Note: the PDK is modified. The flow below ran on IHP SG13G2 with a modified .lib file, in which the cells' delays, pin capacitances and power were randomly rescaled. The results are therefore not those of the original IHP SG13G2. The other PDK files (.lef, .gds, wire RC) are unchanged.

**config.mk**
```make
export PLATFORM = ihp-sg13g2
export DESIGN_NAME = transpose_8x8_buffer
export DESIGN_NICKNAME = d
export VERILOG_FILES = /design/src/rtl/transpose_8x8_buffer.sv
export SDC_FILE = /design/constraint.sdc
export NUM_CORES = 1
export LEC_CHECK = 0
export BUFFER_PORTS_ARGS = -buffer_cell sg13g2_buf_2
export CAP_MARGIN = 20
export CELL_PAD_IN_SITES_DETAIL_PLACEMENT = 1
export CELL_PAD_IN_SITES_GLOBAL_PLACEMENT = 1
export CORE_MARGIN = 24
export CORE_UTILIZATION = 45
export CTS_CLUSTER_DIAMETER = 100
export DETAILED_ROUTE_END_ITERATION = 10
export LIB_FILES = /design/modified/sg13g2_stdcell_typ_1p20V_25C.lib
export PLACE_DENSITY = 0.8
export SLEW_MARGIN = 5
export SYNTH_ARGS = -nofsm -noshare
export SYNTH_HDL_FRONTEND = slang
export SYNTH_SLANG_ARGS = --single-unit
```
**constraint.sdc**
```tcl
create_clock -name Clock -period 2.2 [get_ports Clock]
set_input_delay 0.33 -clock Clock [delete_from_list [all_inputs] [get_ports Clock]]
set_output_delay 0.33 -clock Clock [all_outputs]
set_load 0.01 [all_outputs]
```
**src/rtl/transpose_8x8_buffer.sv**
```systemverilog
// Ping-pong 8x8 transpose: row-major coefficients in, column-major coefficients out.
// Latency: first output registered 1 cycle after the edge capturing a block's 64th sample.
// Backpressure: none; input is accepted whenever En_In is high, output streams 64 cycles per block.
module transpose_8x8_buffer #(
    parameter int WIDTH = 8
) (
    input  logic                    Clock,
    input  logic                    Reset_n,
    input  logic signed [WIDTH+1:0] In_Data,
    input  logic                    En_In,
    output logic signed [WIDTH+1:0] Out_Data,
    output logic                    En_Out,
    output logic                    Block_Done
);

    localparam int DW = WIDTH + 2;

    // Two 64-entry banks, bank select is the address MSB.
    logic signed [DW-1:0] mem [0:127];

    logic [5:0] wr_cnt;
    logic [5:0] rd_cnt;
    logic       wr_bank;
    logic       rd_bank;
    logic [1:0] full;
    logic [1:0] full_nxt;
    logic [6:0] wr_addr;
    logic [6:0] rd_addr;
    logic       rd_go;
    logic       wr_last;
    logic       rd_last;

    // Writes are row-major; reads swap row/column fields of the counter.
    assign wr_addr = {wr_bank, wr_cnt};
    assign rd_addr = {rd_bank, rd_cnt[2:0], rd_cnt[5:3]};
    assign rd_go   = full[rd_bank];
    assign wr_last = En_In && (wr_cnt == 6'd63);
    assign rd_last = rd_go && (rd_cnt == 6'd63);

    // Sample storage; contents need no reset since the full flags gate every read.
    always_ff @(posedge Clock) begin
        if (En_In) begin
            mem[wr_addr] <= In_Data;
        end
    end

    // Write counter advances only on valid samples and flips bank on wrap.
    always_ff @(posedge Clock or negedge Reset_n) begin
        if (!Reset_n) begin
            wr_cnt  <= 6'd0;
            wr_bank <= 1'b0;
        end else if (En_In) begin
            wr_cnt <= wr_cnt + 6'd1;
            if (wr_cnt == 6'd63) begin
                wr_bank <= ~wr_bank;
            end
        end
    end

    // Full flags: set by the 64th write, cleared by the 64th read (banks always differ).
    always_comb begin
        full_nxt = full;
        if (rd_last) begin
            full_nxt[rd_bank] = 1'b0;
        end
        if (wr_last) begin
            full_nxt[wr_bank] = 1'b1;
        end
    end

    // Full flag register.
    always_ff @(posedge Clock or negedge Reset_n) begin
        if (!Reset_n) begin
            full <= 2'b00;
        end else begin
            full <= full_nxt;
        end
    end

    // Read side: stream a full bank gaplessly, then hop to the other bank if it is ready.
    always_ff @(posedge Clock or negedge Reset_n) begin
        if (!Reset_n) begin
            rd_cnt     <= 6'd0;
            rd_bank    <= 1'b0;
            Out_Data   <= '0;
            En_Out     <= 1'b0;
            Block_Done <= 1'b0;
        end else if (rd_go) begin
            Out_Data   <= mem[rd_addr];
            En_Out     <= 1'b1;
            Block_Done <= rd_last;
            rd_cnt     <= rd_cnt + 6'd1;
            if (rd_last) begin
                rd_bank <= ~rd_bank;
            end
        end else begin
            Out_Data   <= '0;
            En_Out     <= 1'b0;
            Block_Done <= 1'b0;
        end
    end

endmodule

```
**ihp-sg13g2_excerpts/config.mk**
```make
# Some lines of ihp-sg13g2/config.mk
# The design's config.mk overrides what is set with ?=.
export DONT_USE_CELLS += \
sg13g2_lgcp_1 \
sg13g2_sighold \
sg13g2_slgcp_1 \
sg13g2_dfrbp_2
export MIN_ROUTING_LAYER    ?= Metal2
export MAX_ROUTING_LAYER    ?= Metal5
```
**ihp-sg13g2_excerpts/tech.lef**
```lef
# Some lines of ihp-sg13g2/lef/sg13g2_tech.lef
LAYER Metal1
  TYPE ROUTING ;
  DIRECTION HORIZONTAL ;
  PITCH 0.42 ;
  WIDTH 0.16 ;
END Metal1
LAYER Metal2
  TYPE ROUTING ;
  DIRECTION VERTICAL ;
  PITCH 0.48 ;
  WIDTH 0.20 ;
END Metal2
LAYER Metal3
  TYPE ROUTING ;
  DIRECTION HORIZONTAL ;
  PITCH 0.42 ;
  WIDTH 0.20 ;
END Metal3
LAYER Metal4
  TYPE ROUTING ;
  DIRECTION VERTICAL ;
  PITCH 0.48 ;
  WIDTH 0.20 ;
END Metal4
LAYER Metal5
  TYPE ROUTING ;
  DIRECTION HORIZONTAL ;
  PITCH 0.42 ;
  WIDTH 0.20 ;
END Metal5
# Some lines of ihp-sg13g2/lef/sg13g2_stdcell.lef
SITE CoreSite
  CLASS CORE ;
  SIZE 0.48 BY 3.78 ;
END CoreSite
```
**ihp-sg13g2_excerpts/setRC.tcl**
```tcl
# Some lines of ihp-sg13g2/setRC.tcl
# kohm/um and pF/um, for estimates until the routed wires are extracted.
set_layer_rc -layer Metal2 -resistance 2.53519E-03 -capacitance 1.69121E-04
set_layer_rc -layer Metal3 -resistance 1.54329E-03 -capacitance 1.82832E-04
set_layer_rc -layer Metal4 -resistance 6.31424E-04 -capacitance 1.66454E-04
set_layer_rc -layer Metal5 -resistance 6.84051E-04 -capacitance 8.57431E-05
set_wire_rc -signal -resistance 2.07259E-03 -capacitance 1.73072E-04
set_wire_rc -clock -resistance 2.48603E-03 -capacitance 1.44812E-04
```
**ihp-sg13g2_excerpts/modified/cells.lib**
```liberty
/* modified .lib (not the original values) */
/* An excerpt, not the whole library; the values are the modified ones that the flow read. Cells:
   for some kinds of gate, the type with the most instances after synthesis (run 1). It also covers
   part of the worst setup path after layout (run 1). Some of that path's arcs have their delay
   table, with only the index points near the path's slews and loads. Of an arc's conditions, only
   those that set its delay on the path are kept. Further tables are examples, with their first few
   index points only. Other cells, attributes and tables are omitted. */
/* /design/modified/sg13g2_stdcell_typ_1p20V_25C.lib (modified) */
library (sg13g2_stdcell_typ_1p20V_25C) {
  delay_model : table_lookup;
  capacitive_load_unit (1,pf);
  leakage_power_unit : "1pW";
  time_unit : "1ns";
  voltage_unit : "1V";
  input_threshold_pct_fall : 50;
  input_threshold_pct_rise : 50;
  nom_voltage : 1.2;
  output_threshold_pct_fall : 50;
  output_threshold_pct_rise : 50;
  slew_lower_threshold_pct_fall : 20;
  slew_lower_threshold_pct_rise : 20;
  slew_upper_threshold_pct_fall : 80;
  slew_upper_threshold_pct_rise : 80;
  power_lut_template (POWER_7x7ds1) {
    variable_1 : input_transition_time;
    variable_2 : total_output_net_capacitance;
  }
  lu_table_template (TIMING_DELAY_7x7ds1) {
    variable_1 : input_net_transition;
    variable_2 : total_output_net_capacitance;
  }
  power_lut_template (passive_POWER_7x1ds1) {
    variable_1 : input_transition_time;
  }
  cell (sg13g2_a22oi_1) {
    area : 10.8486;
    cell_leakage_power : 95.8169;
    pin (Y) {
      direction : "output";
      function : "!((A1*A2)+(B1*B2))";
      timing () {
        related_pin : "B1";
        timing_sense : negative_unate;
        timing_type : combinational;
        when : "(A1 * !A2)";
        cell_rise (TIMING_DELAY_7x7ds1) {
          index_1 ("0.0186, 0.0966, 0.174");
          index_2 ("0.001, 0.0234, 0.039");
          values ( \
            "0.0410488, 0.136285, 0.20123", \
            "0.0630674, 0.162163, 0.227309", \
            "0.0780862, 0.186936, 0.252608" \
          );
        }
      }
    }
    pin (A1) {
      direction : "input";
      capacitance : 0.00403469;
    }
    pin (A2) {
      direction : "input";
      capacitance : 0.0040244;
    }
    pin (B1) {
      direction : "input";
      capacitance : 0.00394923;
    }
    pin (B2) {
      direction : "input";
      capacitance : 0.00392001;
    }
  }
  cell (sg13g2_and2_1) {
    area : 9.072;
    cell_leakage_power : 159.628;
    pin (X) {
      direction : "output";
      function : "(A*B)";
    }
    pin (A) {
      direction : "input";
      capacitance : 0.00335618;
    }
    pin (B) {
      direction : "input";
      capacitance : 0.00334768;
    }
  }
  cell (sg13g2_and4_1) {
    area : 14.5152;
    pin (X) {
      direction : "output";
      function : "(A*B*C*D)";
      timing () {
        related_pin : "D";
        timing_sense : positive_unate;
        timing_type : combinational;
        cell_rise (TIMING_DELAY_7x7ds1) {
          index_1 ("0.0186, 0.0966");
          index_2 ("0.001, 0.0234");
          values ( \
            "0.128495, 0.204714", \
            "0.154209, 0.23078" \
          );
        }
      }
    }
    pin (A) {
      direction : "input";
      capacitance : 0.0031281;
    }
    pin (B) {
      direction : "input";
      capacitance : 0.00329444;
    }
    pin (C) {
      direction : "input";
      capacitance : 0.00328837;
    }
    pin (D) {
      direction : "input";
      capacitance : 0.00329888;
    }
  }
  cell (sg13g2_buf_1) {
    area : 7.2576;
    cell_leakage_power : 75.0156;
    pin (X) {
      direction : "output";
      function : "A";
    }
    pin (A) {
      direction : "input";
      capacitance : 0.0028066;
    }
  }
  cell (sg13g2_buf_2) {
    area : 9.072;
    pin (X) {
      direction : "output";
      function : "A";
      timing () {
        related_pin : "A";
        timing_sense : positive_unate;
        timing_type : combinational;
        cell_rise (TIMING_DELAY_7x7ds1) {
          index_1 ("0.0186, 0.0966, 0.174, 0.3294");
          index_2 ("0.0468, 0.078, 0.1296");
          values ( \
            "0.0858174, 0.115578, 0.164504", \
            "0.112012, 0.141739, 0.190632", \
            "0.129492, 0.159265, 0.208218", \
            "0.156208, 0.185496, 0.234164" \
          );
        }
      }
    }
    pin (A) {
      direction : "input";
      capacitance : 0.00324788;
    }
  }
  cell (sg13g2_dfrbpq_1) {
    area : 48.9888;
    cell_leakage_power : 357.361;
    pin (Q) {
      direction : "output";
      function : "IQ";
      timing () {
        related_pin : "CLK";
        timing_sense : non_unate;
        timing_type : rising_edge;
        cell_rise (TIMING_DELAY_7x7ds1) {
          index_1 ("0.0186, 0.0966");
          index_2 ("0.039, 0.0648, 0.108");
          values ( \
            "0.169518, 0.215515, 0.292022", \
            "0.194006, 0.239773, 0.316331" \
          );
        }
      }
    }
    pin (CLK) {
      direction : "input";
      capacitance : 0.00373907;
      internal_power () {
        rise_power (passive_POWER_7x1ds1) {
          index_1 ("0.0186, 0.0966");
          values ( \
            "0.0101631, 0.00980766" \
          );
        }
      }
    }
    pin (D) {
      direction : "input";
      capacitance : 0.00191649;
    }
    pin (RESET_B) {
      direction : "input";
      capacitance : 0.00686699;
    }
    ff (IQ,IQN) {
      clear : "RESET_B'";
      clocked_on : "CLK";
      next_state : "D";
    }
  }
  cell (sg13g2_inv_1) {
    area : 5.4432;
    cell_leakage_power : 44.1022;
    pin (Y) {
      direction : "output";
      function : "!(A)";
      timing () {
        related_pin : "A";
        timing_sense : negative_unate;
        timing_type : combinational;
        cell_rise (TIMING_DELAY_7x7ds1) {
          index_1 ("0.0186, 0.0966, 0.174");
          index_2 ("0.001, 0.0234");
          values ( \
            "0.0160405, 0.0662196", \
            "0.0310701, 0.0993556", \
            "0.0385783, 0.125603" \
          );
        }
      }
    }
    pin (A) {
      direction : "input";
      capacitance : 0.00355564;
    }
  }
  cell (sg13g2_mux2_1) {
    area : 18.144;
    cell_leakage_power : 278.363;
    pin (X) {
      direction : "output";
      function : "(!S*A0)+(S*A1)";
      timing () {
        related_pin : "A0";
        timing_sense : positive_unate;
        timing_type : combinational;
        cell_rise (TIMING_DELAY_7x7ds1) {
          index_1 ("0.0186, 0.0966, 0.174");
          index_2 ("0.001, 0.0234, 0.039");
          values ( \
            "0.0614324, 0.116346, 0.150862", \
            "0.0890472, 0.144219, 0.178811", \
            "0.107839, 0.163705, 0.198408" \
          );
        }
      }
      internal_power () {
        related_pin : "S";
        rise_power (POWER_7x7ds1) {
          index_1 ("0.0186, 0.0966, 0.174");
          index_2 ("0.001, 0.0234");
          values ( \
            "0.00889523, 0.00926822", \
            "0.00880572, 0.0091598", \
            "0.00877515, 0.00905984" \
          );
        }
      }
    }
    pin (A0) {
      direction : "input";
      capacitance : 0.00347569;
    }
    pin (A1) {
      direction : "input";
      capacitance : 0.00360576;
    }
    pin (S) {
      direction : "input";
      capacitance : 0.00631289;
    }
  }
  cell (sg13g2_nand2b_1) {
    area : 9.072;
    cell_leakage_power : 160.772;
    pin (Y) {
      direction : "output";
      function : "!(!A_N*B)";
      timing () {
        related_pin : "A_N";
        timing_sense : positive_unate;
        timing_type : combinational;
        cell_rise (TIMING_DELAY_7x7ds1) {
          index_1 ("0.0186, 0.0966");
          index_2 ("0.001, 0.0234");
          values ( \
            "0.035942, 0.0811185", \
            "0.0589544, 0.104525" \
          );
        }
      }
    }
    pin (A_N) {
      direction : "input";
      capacitance : 0.00284757;
    }
    pin (B) {
      direction : "input";
      capacitance : 0.00384222;
    }
  }
  cell (sg13g2_nor2_1) {
    area : 7.2576;
    cell_leakage_power : 67.9973;
    pin (Y) {
      direction : "output";
      function : "!(A+B)";
      timing () {
        related_pin : "A";
        timing_sense : negative_unate;
        timing_type : combinational;
        cell_rise (TIMING_DELAY_7x7ds1) {
          index_1 ("0.0186, 0.0966, 0.174");
          index_2 ("0.001, 0.0234");
          values ( \
            "0.0373336, 0.153896", \
            "0.0583934, 0.181596", \
            "0.0698365, 0.205764" \
          );
        }
      }
    }
    pin (A) {
      direction : "input";
      capacitance : 0.00386166;
    }
    pin (B) {
      direction : "input";
      capacitance : 0.00370721;
    }
  }
  cell (sg13g2_o21ai_1) {
    area : 9.072;
    cell_leakage_power : 146.902;
    pin (Y) {
      direction : "output";
      function : "!((A1+A2)*B1)";
      timing () {
        related_pin : "A1";
        timing_sense : negative_unate;
        timing_type : combinational;
        cell_rise (TIMING_DELAY_7x7ds1) {
          index_1 ("0.0966, 0.174");
          index_2 ("0.001, 0.0234");
          values ( \
            "0.100116, 0.268834", \
            "0.119578, 0.297953" \
          );
        }
      }
      internal_power () {
        related_pin : "B1";
        rise_power (POWER_7x7ds1) {
          index_1 ("0.0186, 0.0966");
          index_2 ("0.001, 0.0234, 0.039");
          values ( \
            "0.00158805, 0.00206962, 0.00206247", \
            "0.00144423, 0.0018483, 0.00188484" \
          );
        }
      }
    }
    pin (A1) {
      direction : "input";
      capacitance : 0.00404586;
    }
    pin (A2) {
      direction : "input";
      capacitance : 0.00400872;
    }
    pin (B1) {
      direction : "input";
      capacitance : 0.00385156;
    }
  }
  cell (sg13g2_or2_1) {
    area : 9.072;
    cell_leakage_power : 126.385;
    pin (X) {
      direction : "output";
      function : "(A+B)";
    }
    pin (A) {
      direction : "input";
      capacitance : 0.00251812;
    }
    pin (B) {
      direction : "input";
      capacitance : 0.00234306;
    }
  }
  cell (sg13g2_or3_1) {
    area : 12.7008;
    pin (X) {
      direction : "output";
      function : "(A+B+C)";
      timing () {
        related_pin : "B";
        timing_sense : positive_unate;
        timing_type : combinational;
        cell_rise (TIMING_DELAY_7x7ds1) {
          index_1 ("0.0966, 0.174, 0.3294");
          index_2 ("0.001, 0.0234");
          values ( \
            "0.105887, 0.17659", \
            "0.132852, 0.204899", \
            "0.17205, 0.246547" \
          );
        }
      }
    }
    pin (A) {
      direction : "input";
      capacitance : 0.00264611;
    }
    pin (B) {
      direction : "input";
      capacitance : 0.00257818;
    }
    pin (C) {
      direction : "input";
      capacitance : 0.00245114;
    }
  }
  cell (sg13g2_tiehi) {
    area : 7.2576;
    cell_leakage_power : 44.7109;
    pin (L_HI) {
      direction : "output";
      function : "1";
    }
  }
  cell (sg13g2_xnor2_1) {
    area : 14.5152;
    cell_leakage_power : 225.93;
    pin (Y) {
      direction : "output";
      function : "!(A^B)";
      timing () {
        related_pin : "A";
        timing_sense : non_unate;
        timing_type : combinational;
        cell_rise (TIMING_DELAY_7x7ds1) {
          index_1 ("0.0186, 0.0966");
          index_2 ("0.001, 0.0234, 0.039");
          values ( \
            "0.041885, 0.14354, 0.212787", \
            "0.0630921, 0.168309, 0.237837" \
          );
        }
      }
    }
    pin (A) {
      direction : "input";
      capacitance : 0.00607153;
    }
    pin (B) {
      direction : "input";
      capacitance : 0.00549537;
    }
  }
}
```
(results with the modified .lib)
# Use of the excerpt's cells after synthesis (run 1)
[synth_cell_usage]
columns = ["cell_type", "n", "total_area_um2"]
rows = [
  ["mux2_1", 1383, 25093.2],
  ["dfrbpq_1", 1308, 64077.4],
  ["o21ai_1", 188, 1705.5],
  ["buf_1", 163, 1183.0],
  ["nand2b_1", 149, 1351.7],
  ["nor2_1", 120, 870.9],
  ["buf_2", 89, 807.4],
  ["a22oi_1", 74, 802.8],
  ["and2_1", 16, 145.2],
  ["xnor2_1", 12, 174.2],
  ["or2_1", 8, 72.6],
  ["inv_1", 5, 27.2],
  ["and4_1", 4, 58.1],
  ["or3_1", 3, 38.1],
  ["tiehi", 1, 7.3],
  ["other types (21)", 762, 15932.2],
  ["total", 4285, 112346.7],
]

# Worst setup path after layout (run 1), arc by arc
# Loads are pin plus wire capacitance. Wire resistance can move a delay away from a plain table lookup.
[layout_launch]
kind = "reg-to-reg"
launch_clk_at_ns = 0.2900
[layout_path_arcs]
columns = ["cell_type", "pins", "edges", "input_wire_delay_ns", "input_slew_ns", "fanout", "load_pF", "arc_delay_ns", "t_out_ns"]
rows = [
  ["dfrbpq_1", "CLK -> Q", "rise -> rise", 0.0000, 0.0175, 7, 0.0471, 0.1829, 0.4728],
  ["buf_2", "A -> X", "rise -> rise", 0.0004, 0.1253, 8, 0.1051, 0.1725, 0.6457],
  ["buf_2", "A -> X", "rise -> rise", 0.0020, 0.1492, 7, 0.0710, 0.1458, 0.7936],
  ["buf_2", "A -> X", "rise -> rise", 0.0003, 0.1026, 7, 0.0476, 0.1139, 0.9078],
  ["buf_1", "A -> X", "rise -> rise", 0.0002, 0.0708, 8, 0.0470, 0.1383, 1.0464],
  ["buf_1", "A -> X", "rise -> rise", 0.0007, 0.1336, 7, 0.0581, 0.1738, 1.2209],
  ["o21ai_1", "A1 -> Y", "rise -> fall", 0.0003, 0.1638, 1, 0.0064, 0.1211, 1.3423],
  ["a22oi_1", "B1 -> Y", "fall -> rise", 0.0001, 0.0736, 1, 0.0056, 0.0769, 1.4193],
  ["o21ai_1", "B1 -> Y", "rise -> fall", 0.0000, 0.0659, 1, 0.0174, 0.1268, 1.5461],
  ["o21ai_1", "A1 -> Y", "fall -> rise", 0.0005, 0.1305, 1, 0.0153, 0.2189, 1.7654],
  ["or3_1", "B -> X", "rise -> rise", 0.0003, 0.1935, 1, 0.0073, 0.1581, 1.9239],
  ["and4_1", "D -> X", "rise -> rise", 0.0001, 0.0501, 1, 0.0032, 0.1465, 2.0705],
]
[layout_path_end]
arrival_time_ns = 2.0705
t_required_ns = 2.4111
setup_slack_ns = 0.3406

(results with the modified .lib)
==> results.json, run 1 <==
{
  "final_hold_viol_count": 0,
  "grt-ovfl-total": 0,
  "finalCritPeriodShare_pct": 84.5,
  "finClkSkew_ns": 0.0188,
  "end_kind": "flip-flop",
  "dieArea_um2": 300000,
  "grt_pass1_wl_um": 357000,
  "instances_no_fill": 5956,
  "r2r_cells": 11,
  "io_buffers": 24,
  "status": "complete, but fails checks",
  "ioPinCount": 25,
  "taps": 0,
  "p_leak_nw": 6010,
  "grt_use_metal4_pct": 0.446,
  "fp-row-count": 131,
  "use_metal2_pct": 24.8,
  "chipWidth_um": 548,
  "cp.required_ns": 2.41,
  "drtPass1Iterations": 5,
  "p_per_area_nw_per_um2": 545,
  "drive_gt1_share_pct": 6.06,
  "finalSetupTns_ns": 0,
  "numCtsBuffers": 214,
  "failed_checks": "max-fanout violations",
  "clkSinkCount": 1308,
  "wl_per_cell_um": 41.2,
  "die_height_um": 548,
  "cts_tree": "built",
  "grt_start_max_net_pins": 17,
  "drtAntennaViolNets": 0,
  "fin_crit_ns": 1.86,
  "clk_pin_slew_ns": 0.02,
  "ctsResizeCount": 0,
  "critPathLaunch": "rd_cnt[5]",
  "maxCapViolations": 0,
  "ctsHoldBuffers": 0,
  "coreArea_um2": 247000,
  "cp_max_fo": 8,
  "htree_levels": 5,
  "gr-usage-all-layers_pct": 10.3,
  "grt_pass1_vias": 41800,
  "vdd_drop_max_mv": 23.8,
  "startpoint_type": "flip-flop",
  "grt.metal3_usage_pct": 16.7,
  "num_vias": 38000,
  "syn_area_um2": 112000,
  "postCtsSetupBuffers": 0,
  "synth_seq_cells": 1308,
  "regToRegStartpoint": "rd_cnt[5]",
  "fin_nets": 5960,
  "worst_slew_pin_slew_ns": 0.606,
  "fmax_mhz": 538,
  "cp_data_arrival_time_ns": 2.07,
  "cts_buffer_depth": 4,
  "reg2reg_slack_ns": 0.34,
  "ys_seq_area_share_pct": 57.0,
  "syn_area_per_cell_um2": 26.2,
  "synthDistinctLibCells": 36,
  "yosysWarnings": 1,
  "placedCellCount": 5731,
  "clock_tree.root_cell": "buf_16",
  "top_usage_layer": "Metal2",
  "drv_slew": 0,
  "start_util_pct": 45.4,
  "slew_headroom_pct": 75.8,
  "synth_flop_cell": "dfrbpq_1",
  "rsz0062_at_grt": "no",
  "clk-insertion-delay-late_ns": 0.31,
  "routed_via_density": 6.38,
  "dpl.hpwl_um": 185000,
  "wl_um": 245000,
  "drv_fanout": 2,
  "syn_inst": 4285,
  "p_total_mw": 71.1,
  "grt_antenna_before_repair": 1,
  "crit_type": "reg -> reg",
  "dr.first_iter.drc_count": 2008,
  "finalSetupViolCount": 0,
  "gp_congestion": 0.478,
  "hp-class": "in -> async",
  "endpoint": "Out_Data[2]",
  "r2r-end": "Out_Data[2]",
  "syn_to_final_growth_pct": 16.3,
  "drc_errors": 0
}
-- final cells by class --
| cell class | instances | area (um2) |
|---|---|---|
| sequential | 1308 | 64100 |
| clock inverter | 3 | 27.2 |
| timing repair buffer | 643 | 4970 |
| clock buffer | 220 | 9960 |
| inverter | 9 | 87.1 |
| fill | 14400 | 117000 |
| antenna | 2 | 10.9 |
| tie | 1280 | 9290 |
| multi-input combinational | 2491 | 42200 |
-- power by group --
| part | switching (mW) | internal (mW) |
|---|---|---|
| Combinational | 2.94 | 3.28 |
| Sequential | 1.74 | 34.9 |
| Clock | 8.89 | 19.4 |
-- critical path, cell delays in order, from the launching register on --
cell	delay (ns)
dfrbpq_1	0.18
buf_2	0.17
buf_2	0.15
buf_2	0.11
buf_1	0.14
buf_1	0.17
o21ai_1	0.12
a22oi_1	0.08
o21ai_1	0.13
o21ai_1	0.22
or3_1	0.16
and4_1	0.15
-- cell usage after synthesis, drive strengths merged (43+ instances only) --
cell type | n | area [um2]
mux2 | 1383 | 25100
dfrbpq | 1308 | 64100
buf | 476 | 5990
mux4 | 234 | 8920
o21ai | 188 | 1710
nand2b | 149 | 1350
nor2 | 127 | 947
nand2 | 96 | 711
a22oi | 74 | 803
a221oi | 50 | 726
a21oi | 47 | 426
nand3 | 43 | 390
-- layout by cell type, fill, tap and decap left out, drive strengths merged --
master,count
antennanp,2
a21o,12
or3,3
xor2,2
mux4,234
tiehi,1280
and2,16
nor4,2
nor3,11
a21oi,47
and4,4
nand4,15
nor2b,15
nand3,43
a221oi,50
buf,863
mux2,1383
nand2b,149
nand2,96
or2,8
a22oi,74
o21ai,188
inv,12
nor2,127
xnor2,12
dfrbpq,1308
-- layer usage --
| layer | wire (um) | vias up |
|---|---|---|
| Metal5 | 804 | - |
| Metal4 | 7790 | 23 |
| Metal3 | 109000 | 739 |
| Metal2 | 128000 | 18300 |
| Metal1 | - | 18900 |
-- kinds of logic after synthesis --
kind of cell	count (synthesis)	share of synthesized area, %
flip-flops	1308	57.0
AO/OA/AOI/OAI	371	3.39
other	1	0.00646
XOR/XNOR	14	0.181
AND/OR/NAND/NOR	489	3.70
buffers and inverters	485	5.41
multiplexers	1617	30.3
-- worst min path at each step --
stage | startpoint | end | slack, ns | cells after the start
final | Reset_n | Out_Data[0] | 0.18 | 1
after global routing | En_In | wr_cnt[0] | 0.08 | 2
after CTS | Reset_n | Out_Data[0] | 0.09 | 1
after detailed placement | wr_bank | wr_bank | 0.21 | 1
after global placement | wr_bank | wr_bank | 0.21 | 1
after floorplan | full[1] | full[1] | 0.20 | 2
-- stage by stage --
stage	utilization (%)	worst slack [ns]	area [um2]	hold WS, ns
2_1_floorplan	-	1.15	122000	0.198
3_3_place_gp	48.8	0.423	121000	0.208
3_5_place_dp	48.8	0.422	121000	0.210
4_1_cts	52.8	0.383	131000	0.0884
5_1_grt	52.8	0.258	131000	0.0848
6_report	52.8	0.341	131000	0.179
-- flip-flops by register name (all words and copies together), names as in the netlist --
register / flops
Block_Done: 1
En_Out: 1
rd_cnt: 6
rd_bank: 1
wr_cnt: 6
mem: 1280
Out_Data: 10
full: 2
wr_bank: 1
No activity file was read; power rests on OpenSTA's default activity.
==> run 2, diff against run 1 <==
--- a/config.mk
+++ b/config.mk
@@ -14,7 +14,7 @@
 export CTS_CLUSTER_DIAMETER = 100
 export DETAILED_ROUTE_END_ITERATION = 10
 export LIB_FILES = /design/modified/sg13g2_stdcell_typ_1p20V_25C.lib
-export PLACE_DENSITY = 0.8
+export PLACE_DENSITY = 0.82
 export SLEW_MARGIN = 5
 export SYNTH_ARGS = -nofsm -noshare
 export SYNTH_HDL_FRONTEND = slang
==> constraint.sdc (replaced) <==
create_clock -name Clock -period 1.6 [get_ports Clock]
set_input_delay 0.24 -clock Clock [delete_from_list [all_inputs] [get_ports Clock]]
set_output_delay 0.24 -clock Clock [all_outputs]
set_load 0.01 [all_outputs]
(results with the modified .lib)
==> run 2 against run 1 <==
The run still ends with max-fanout violations unresolved; final cell count is 2.4% higher; sequential cell count did not move; worst hold slack got worse by 0.031 ns; non-clock buffer count rose by 144.
==> results.json, run 2 (same netlist as run 1, synthesis figures left out) <==
{
  "drtAntennaViolNets": 0,
  "regArea_um2": 64100,
  "r2r-end": "Out_Data[6]",
  "worst_slew_pin_slew_ns": 0.510,
  "critPathLaunch": "rd_cnt[5]",
  "hold_ws_ns": 0.149,
  "fin_crit_ns": 1.51,
  "final_core_util_pct": 53.7,
  "crit_type": "reg -> reg",
  "clkSinkCount": 1308,
  "fmax_mhz": 662,
  "wl_metal2_um": 130000,
  "final_hold_viol_count": 0,
  "grt_antenna_before_repair": 3,
  "ioPinCount": 25,
  "failed_checks": "max-fanout violations",
  "endpoint": "Out_Data[6]",
  "fp-row-count": 131,
  "reg2reg_slack_ns": 0.09,
  "wl_per_cell_um": 41.1,
  "cts_buffer_depth": 4,
  "p_total_mw": 98.5,
  "dr_wl_metal4_um": 8360,
  "coreArea_um2": 247000,
  "instances_no_fill": 6098,
  "status": "complete, but fails checks",
  "clk-insertion-delay-late_ns": 0.31,
  "htree_levels": 5,
  "vdd_drop_max_mv": 38.2,
  "fin_nets": 6104,
  "routed_via_density": 6.35,
  "gp_congestion": 0.495,
  "largest_registers": "mem x1280, Out_Data x10",
  "hp-class": "in -> reg",
  "mostFrequentLayoutCells": "mux2_1, dfrbpq_1, tiehi",
  "wl_um": 251000,
  "finClkSkew_ns": 0.0221,
  "num_vias": 38700,
  "fillers": 14300,
  "r2r_cells": 10,
  "multi_input_area_um2": 42200,
  "cp_max_fo": 8,
  "regToRegStartpoint": "rd_cnt[5]",
  "place_area_um2": 123000,
  "startpoint_type": "flip-flop",
  "drc_errors": 0,
  "finalCritPeriodShare_pct": 94.4,
  "final_common_cell": "mux2_1",
  "cp_data_arrival_time_ns": 1.74,
  "drv_slew": 0,
  "largest_reg_flops": 1280,
  "placedCellCount": 5869,
  "dieArea_um2": 300000,
  "gr-usage-all-layers_pct": 10.5,
  "p_leak_nw": 5910,
  "grt_pass1_wl_um": 361000,
  "numCtsBuffers": 214,
  "drive_gt1_share_pct": 8.12,
  "final_area_um2": 133000,
  "clk_pin_slew_ns": 0.02,
  "dr.first_iter.drc_count": 2315,
  "regMostFlops": "mem",
  "start_util_pct": 45.4,
  "p_per_area_nw_per_um2": 742,
  "grt_pass1_vias": 42200,
  "clock_tree.root_cell": "buf_16",
  "cp.required_ns": 1.83,
  "drtPass1Iterations": 5,
  "cts_tree": "built",
  "dpl.hpwl_um": 189000,
  "drv_fanout": 1,
  "grt_start_max_net_pins": 17,
  "chipWidth_um": 548,
  "die_height_um": 548,
  "grt-ovfl-total": 0,
  "syn_to_final_growth_pct": 18.2,
  "taps": 0,
  "finalSetupViolCount": 0,
  "io_buffers": 24,
  "slew_headroom_pct": 79.7,
  "end_kind": "flip-flop",
  "wl_metal3_um": 111000,
  "maxCapViolations": 0,
  "antenna_cells": 0
}
## run 2: power by group
part / internal, mW / total [mW] / switching, mW
logic: 4.64 / 8.92 / 4.28
clock network: 26.9 / 39.2 / 12.3
registers: 48.0 / 50.4 / 2.44
## run 2: how the worst min path moves through the flow
stage                      from          end  slack, ns  depth (start not counted)
finish               In_Data[9]    mem[2][9]       0.15                          2
global route         In_Data[9]    mem[2][9]       0.01                          2
CTS                     Reset_n  Out_Data[7]      0.006                          1
detailed placement   mem[44][6]   mem[44][6]       0.21                          1
global placement    mem[119][3]  mem[119][3]       0.21                          1
floorplan               full[1]      full[1]       0.20                          2
## run 2: final cells by class
cell class,count,share of cell area [%]
timing repair buffer,787,5.34
clock inverter,2,0.00820
clock buffer,221,7.55
sequential,1308,48.3
multi-input combinational,2491,31.8
inverter,9,0.0656
tie,1280,7.00
## run 2: routing by layer
layer   global-route usage (%)  share of wire [%]
Metal5                   0.104               0.33
Metal4                   0.412                3.3
Metal3                    17.0                 44
Metal2                    25.2                 52
## run 2: metrics by stage
| step | setup slack [ns] | setup TNS (ns) |
|---|---|---|
| CTS | 0.0385 | 0 |
| floorplan | 0.618 | 0 |
| global placement | 0.0264 | 0 |
| detailed placement | 0.00942 | 0 |
| finish | 0.0902 | 0 |
| global route | -0.00953 | -0.00953 |
## run 2: critical path, stage by stage (launching register included)
cell and delay, ns:
dfrbpq_1 0.14, buf_8 0.07, buf_2 0.12, buf_2 0.11, buf_1 0.12, o21ai_1 0.12
a22oi_1 0.08, o21ai_1 0.17, o21ai_1 0.22, or3_1 0.14, and4_1 0.14
## run 2: timing repair
item	CTS	global route
cloned	0	0
setup buffers	0	4
setup endpoints to repair	1	5
hold endpoints to repair	2	5
pin swaps	1	8
gates resized for setup	1	9
hold buffers	1	2
==> run 3, diff against run 2 <==
--- a/config.mk
+++ b/config.mk
@@ -10,11 +10,11 @@
 export CELL_PAD_IN_SITES_DETAIL_PLACEMENT = 1
 export CELL_PAD_IN_SITES_GLOBAL_PLACEMENT = 1
 export CORE_MARGIN = 24
-export CORE_UTILIZATION = 45
+export CORE_UTILIZATION = 59
 export CTS_CLUSTER_DIAMETER = 100
 export DETAILED_ROUTE_END_ITERATION = 10
 export LIB_FILES = /design/modified/sg13g2_stdcell_typ_1p20V_25C.lib
-export PLACE_DENSITY = 0.82
+export PLACE_DENSITY = 0.95
 export SLEW_MARGIN = 5
 export SYNTH_ARGS = -nofsm -noshare
 export SYNTH_HDL_FRONTEND = slang
==> constraint.sdc (replaced) <==
create_clock -name Clock -period 1.8 [get_ports Clock]
set_input_delay 0.27 -clock Clock [delete_from_list [all_inputs] [get_ports Clock]]
set_output_delay 0.27 -clock Clock [all_outputs]
set_load 0.01 [all_outputs]
(results with the modified .lib)
==> run 3 against run 2 <==
The run still ends with max-fanout violations unresolved; die area fell by 22%; sequential power decreased by 10%; worst hold slack worse by 0.024 ns; clock skew grew 0.0031 ns; largest cell class unchanged; total power shrank 10%; critical path depth unchanged; setup slack improved by 0.0037 ns; largest power group unchanged; combinational power shrank 6.1%; routed wire length rose by 22%; clock power fell by 11%; design area fell by 1.2%.
==> results.json, run 3 (same netlist as run 1, synthesis figures left out) <==
{
  "die_height_um": 484,
  "fin_nets": 5997,
  "mostFrequentLayoutCells": "mux2_1, dfrbpq_1, tiehi",
  "pre_cts_ws_ns": 0.0995,
  "clock_tree.root_cell": "buf_16",
  "syn_to_final_growth_pct": 16.8,
  "drv_fanout": 1,
  "fillers": 9667,
  "ctsHoldBuffers": 0,
  "fin_crit_ns": 1.71,
  "grt_start_max_net_pins": 17,
  "postCtsSetupBuffers": 0,
  "cp_max_fo": 8,
  "failed_checks": "max-fanout violations",
  "hold_path_startpoint": "En_In",
  "wl_metal3_um": 119000,
  "dr_wl_metal4_um": 27500,
  "holdPathStages": 2,
  "largest_registers": "mem x1280, Out_Data x10",
  "gp_congestion": 0.535,
  "ioPinCount": 25,
  "regMostFlops": "mem",
  "path_cells": "buf_8 -> buf_1 -> buf_1 -> buf_1 -> buf_1 -> mux2_1 -> o21ai_1 -> o21ai_1 -> a221oi_1 -> o21ai_1",
  "fmax_mhz": 586,
  "clk_pin_slew_ns": 0.02,
  "drive_gt1_share_pct": 7.23,
  "grt_antenna_before_repair": 1,
  "worst_slew_pin_slew_ns": 0.484,
  "slowest_delay_ns": 0.22,
  "drv_slew": 0,
  "clkSinkCount": 1308,
  "reg2reg_slack_ns": 0.09,
  "drtPass1Iterations": 5,
  "dieArea_um2": 235000,
  "r2r_cells": 10,
  "crit_type": "reg -> reg",
  "r2r-end": "Out_Data[1]",
  "p_per_area_nw_per_um2": 674,
  "grt_pass1_vias": 45500,
  "chipWidth_um": 484,
  "cts_tree": "built",
  "routed_via_density": 7.47,
  "coreArea_um2": 188000,
  "maxCapViolations": 0,
  "numCtsBuffers": 213,
  "wl_um": 307000,
  "dpl.hpwl_um": 196000,
  "wl_per_cell_um": 51.2,
  "hold_path_end": "wr_cnt[0]",
  "vdd_drop_max_mv": 8.75,
  "dr.first_iter.drc_count": 4378,
  "antenna_cells": 0,
  "grt-ovfl-total": 0,
  "regToRegStartpoint": "rd_cnt[4]",
  "cts_buffer_depth": 4,
  "rsz0062_at_grt": "no",
  "fp-row-count": 114,
  "slew_headroom_pct": 80.7,
  "p_leak_nw": 3060,
  "crit_slowest_cell": "a221oi_1",
  "hp-class": "in -> reg",
  "largest_reg_flops": 1280,
  "start_util_pct": 59.8,
  "finalSetupTns_ns": 0,
  "taps": 0,
  "cpMostUsedCell": "buf_1",
  "p_total_mw": 88.5,
  "drc_errors": 0,
  "gr-usage-all-layers_pct": 16.4,
  "ctsResizeCount": 0,
  "end_kind": "flip-flop",
  "finalSetupViolCount": 0,
  "num_vias": 44700,
  "cp_data_arrival_time_ns": 1.93,
  "final_hold_viol_count": 0,
  "startpoint_type": "flip-flop",
  "drtAntennaViolNets": 0,
  "finalCritPeriodShare_pct": 94.8,
  "io_buffers": 24,
  "setup_slack_ns": 0.0939,
  "clk-insertion-delay-late_ns": 0.31,
  "finClkSkew_ns": 0.0251,
  "cp.required_ns": 2.02,
  "status": "complete, but fails checks",
  "final_common_cell": "mux2_1",
  "wl_metal2_um": 160000,
  "grt_pass1_wl_um": 432000,
  "htree_levels": 5
}
## run 3: critical path: cells and delay by family, from the launching register on
kind                   cells  cell delay [ns]
AOI/OAI and AO/OA          4             0.70
buffers and inverters      5             0.59
DFF                        1             0.19
muxes                      1             0.16
## run 3: report_power, final
part,internal (mW),switching [mW],total [mW]
clock network,23.5,11.3,34.8
logic,4.03,4.35,8.38
registers,42.6,2.63,45.3
total,70.1,18.3,88.5
## run 3: area by class of cell
class	count	area [um2]	share of cell area (%)
clock buffer	217	9840	7.50
clock inverter	3	18.1	0.0138
inverter	9	87.1	0.0664
multi-input combinational	2491	42200	32.2
sequential	1308	64100	48.8
tie	1280	9290	7.08
timing repair buffer	681	5690	4.34
## run 3: stage by stage
step | instances | util, % | instance area [um2] | hold WS (ns)
after detailed placement | 5769 | 64.5 | 121000 | 0.212
after global routing | 5989 | 69.8 | 131000 | 0.0120
after CTS | 5989 | 69.8 | 131000 | 0.0174
final | 5989 | 69.8 | 131000 | 0.125
after global placement | 5769 | 64.5 | 121000 | 0.211
after floorplan | 5564 | - | 122000 | 0.198
## run 3: worst max path at each step
stage,from,to,slack (ns),cells past startpoint
after detailed placement,rd_cnt[4],Out_Data[1],0.1,10
after global placement,rd_cnt[4],Out_Data[0],0.21,11
final,rd_cnt[4],Out_Data[1],0.09,10
after floorplan,En_In,mem[83][0],0.81,8
after CTS,rd_cnt[4],Out_Data[1],0.15,10
after global routing,rd_cnt[3],Out_Data[3],0.07,9
## run 3: routing by layer
layer   part of all wire, %  vias to the layer above  track usage (%)
Metal5                 0.29                        -           0.0803
Metal4                  9.0                       63             2.73
Metal3                   39                     2699             22.6
Metal2                   52                    23000             42.4
Metal1                    -                    19000                -
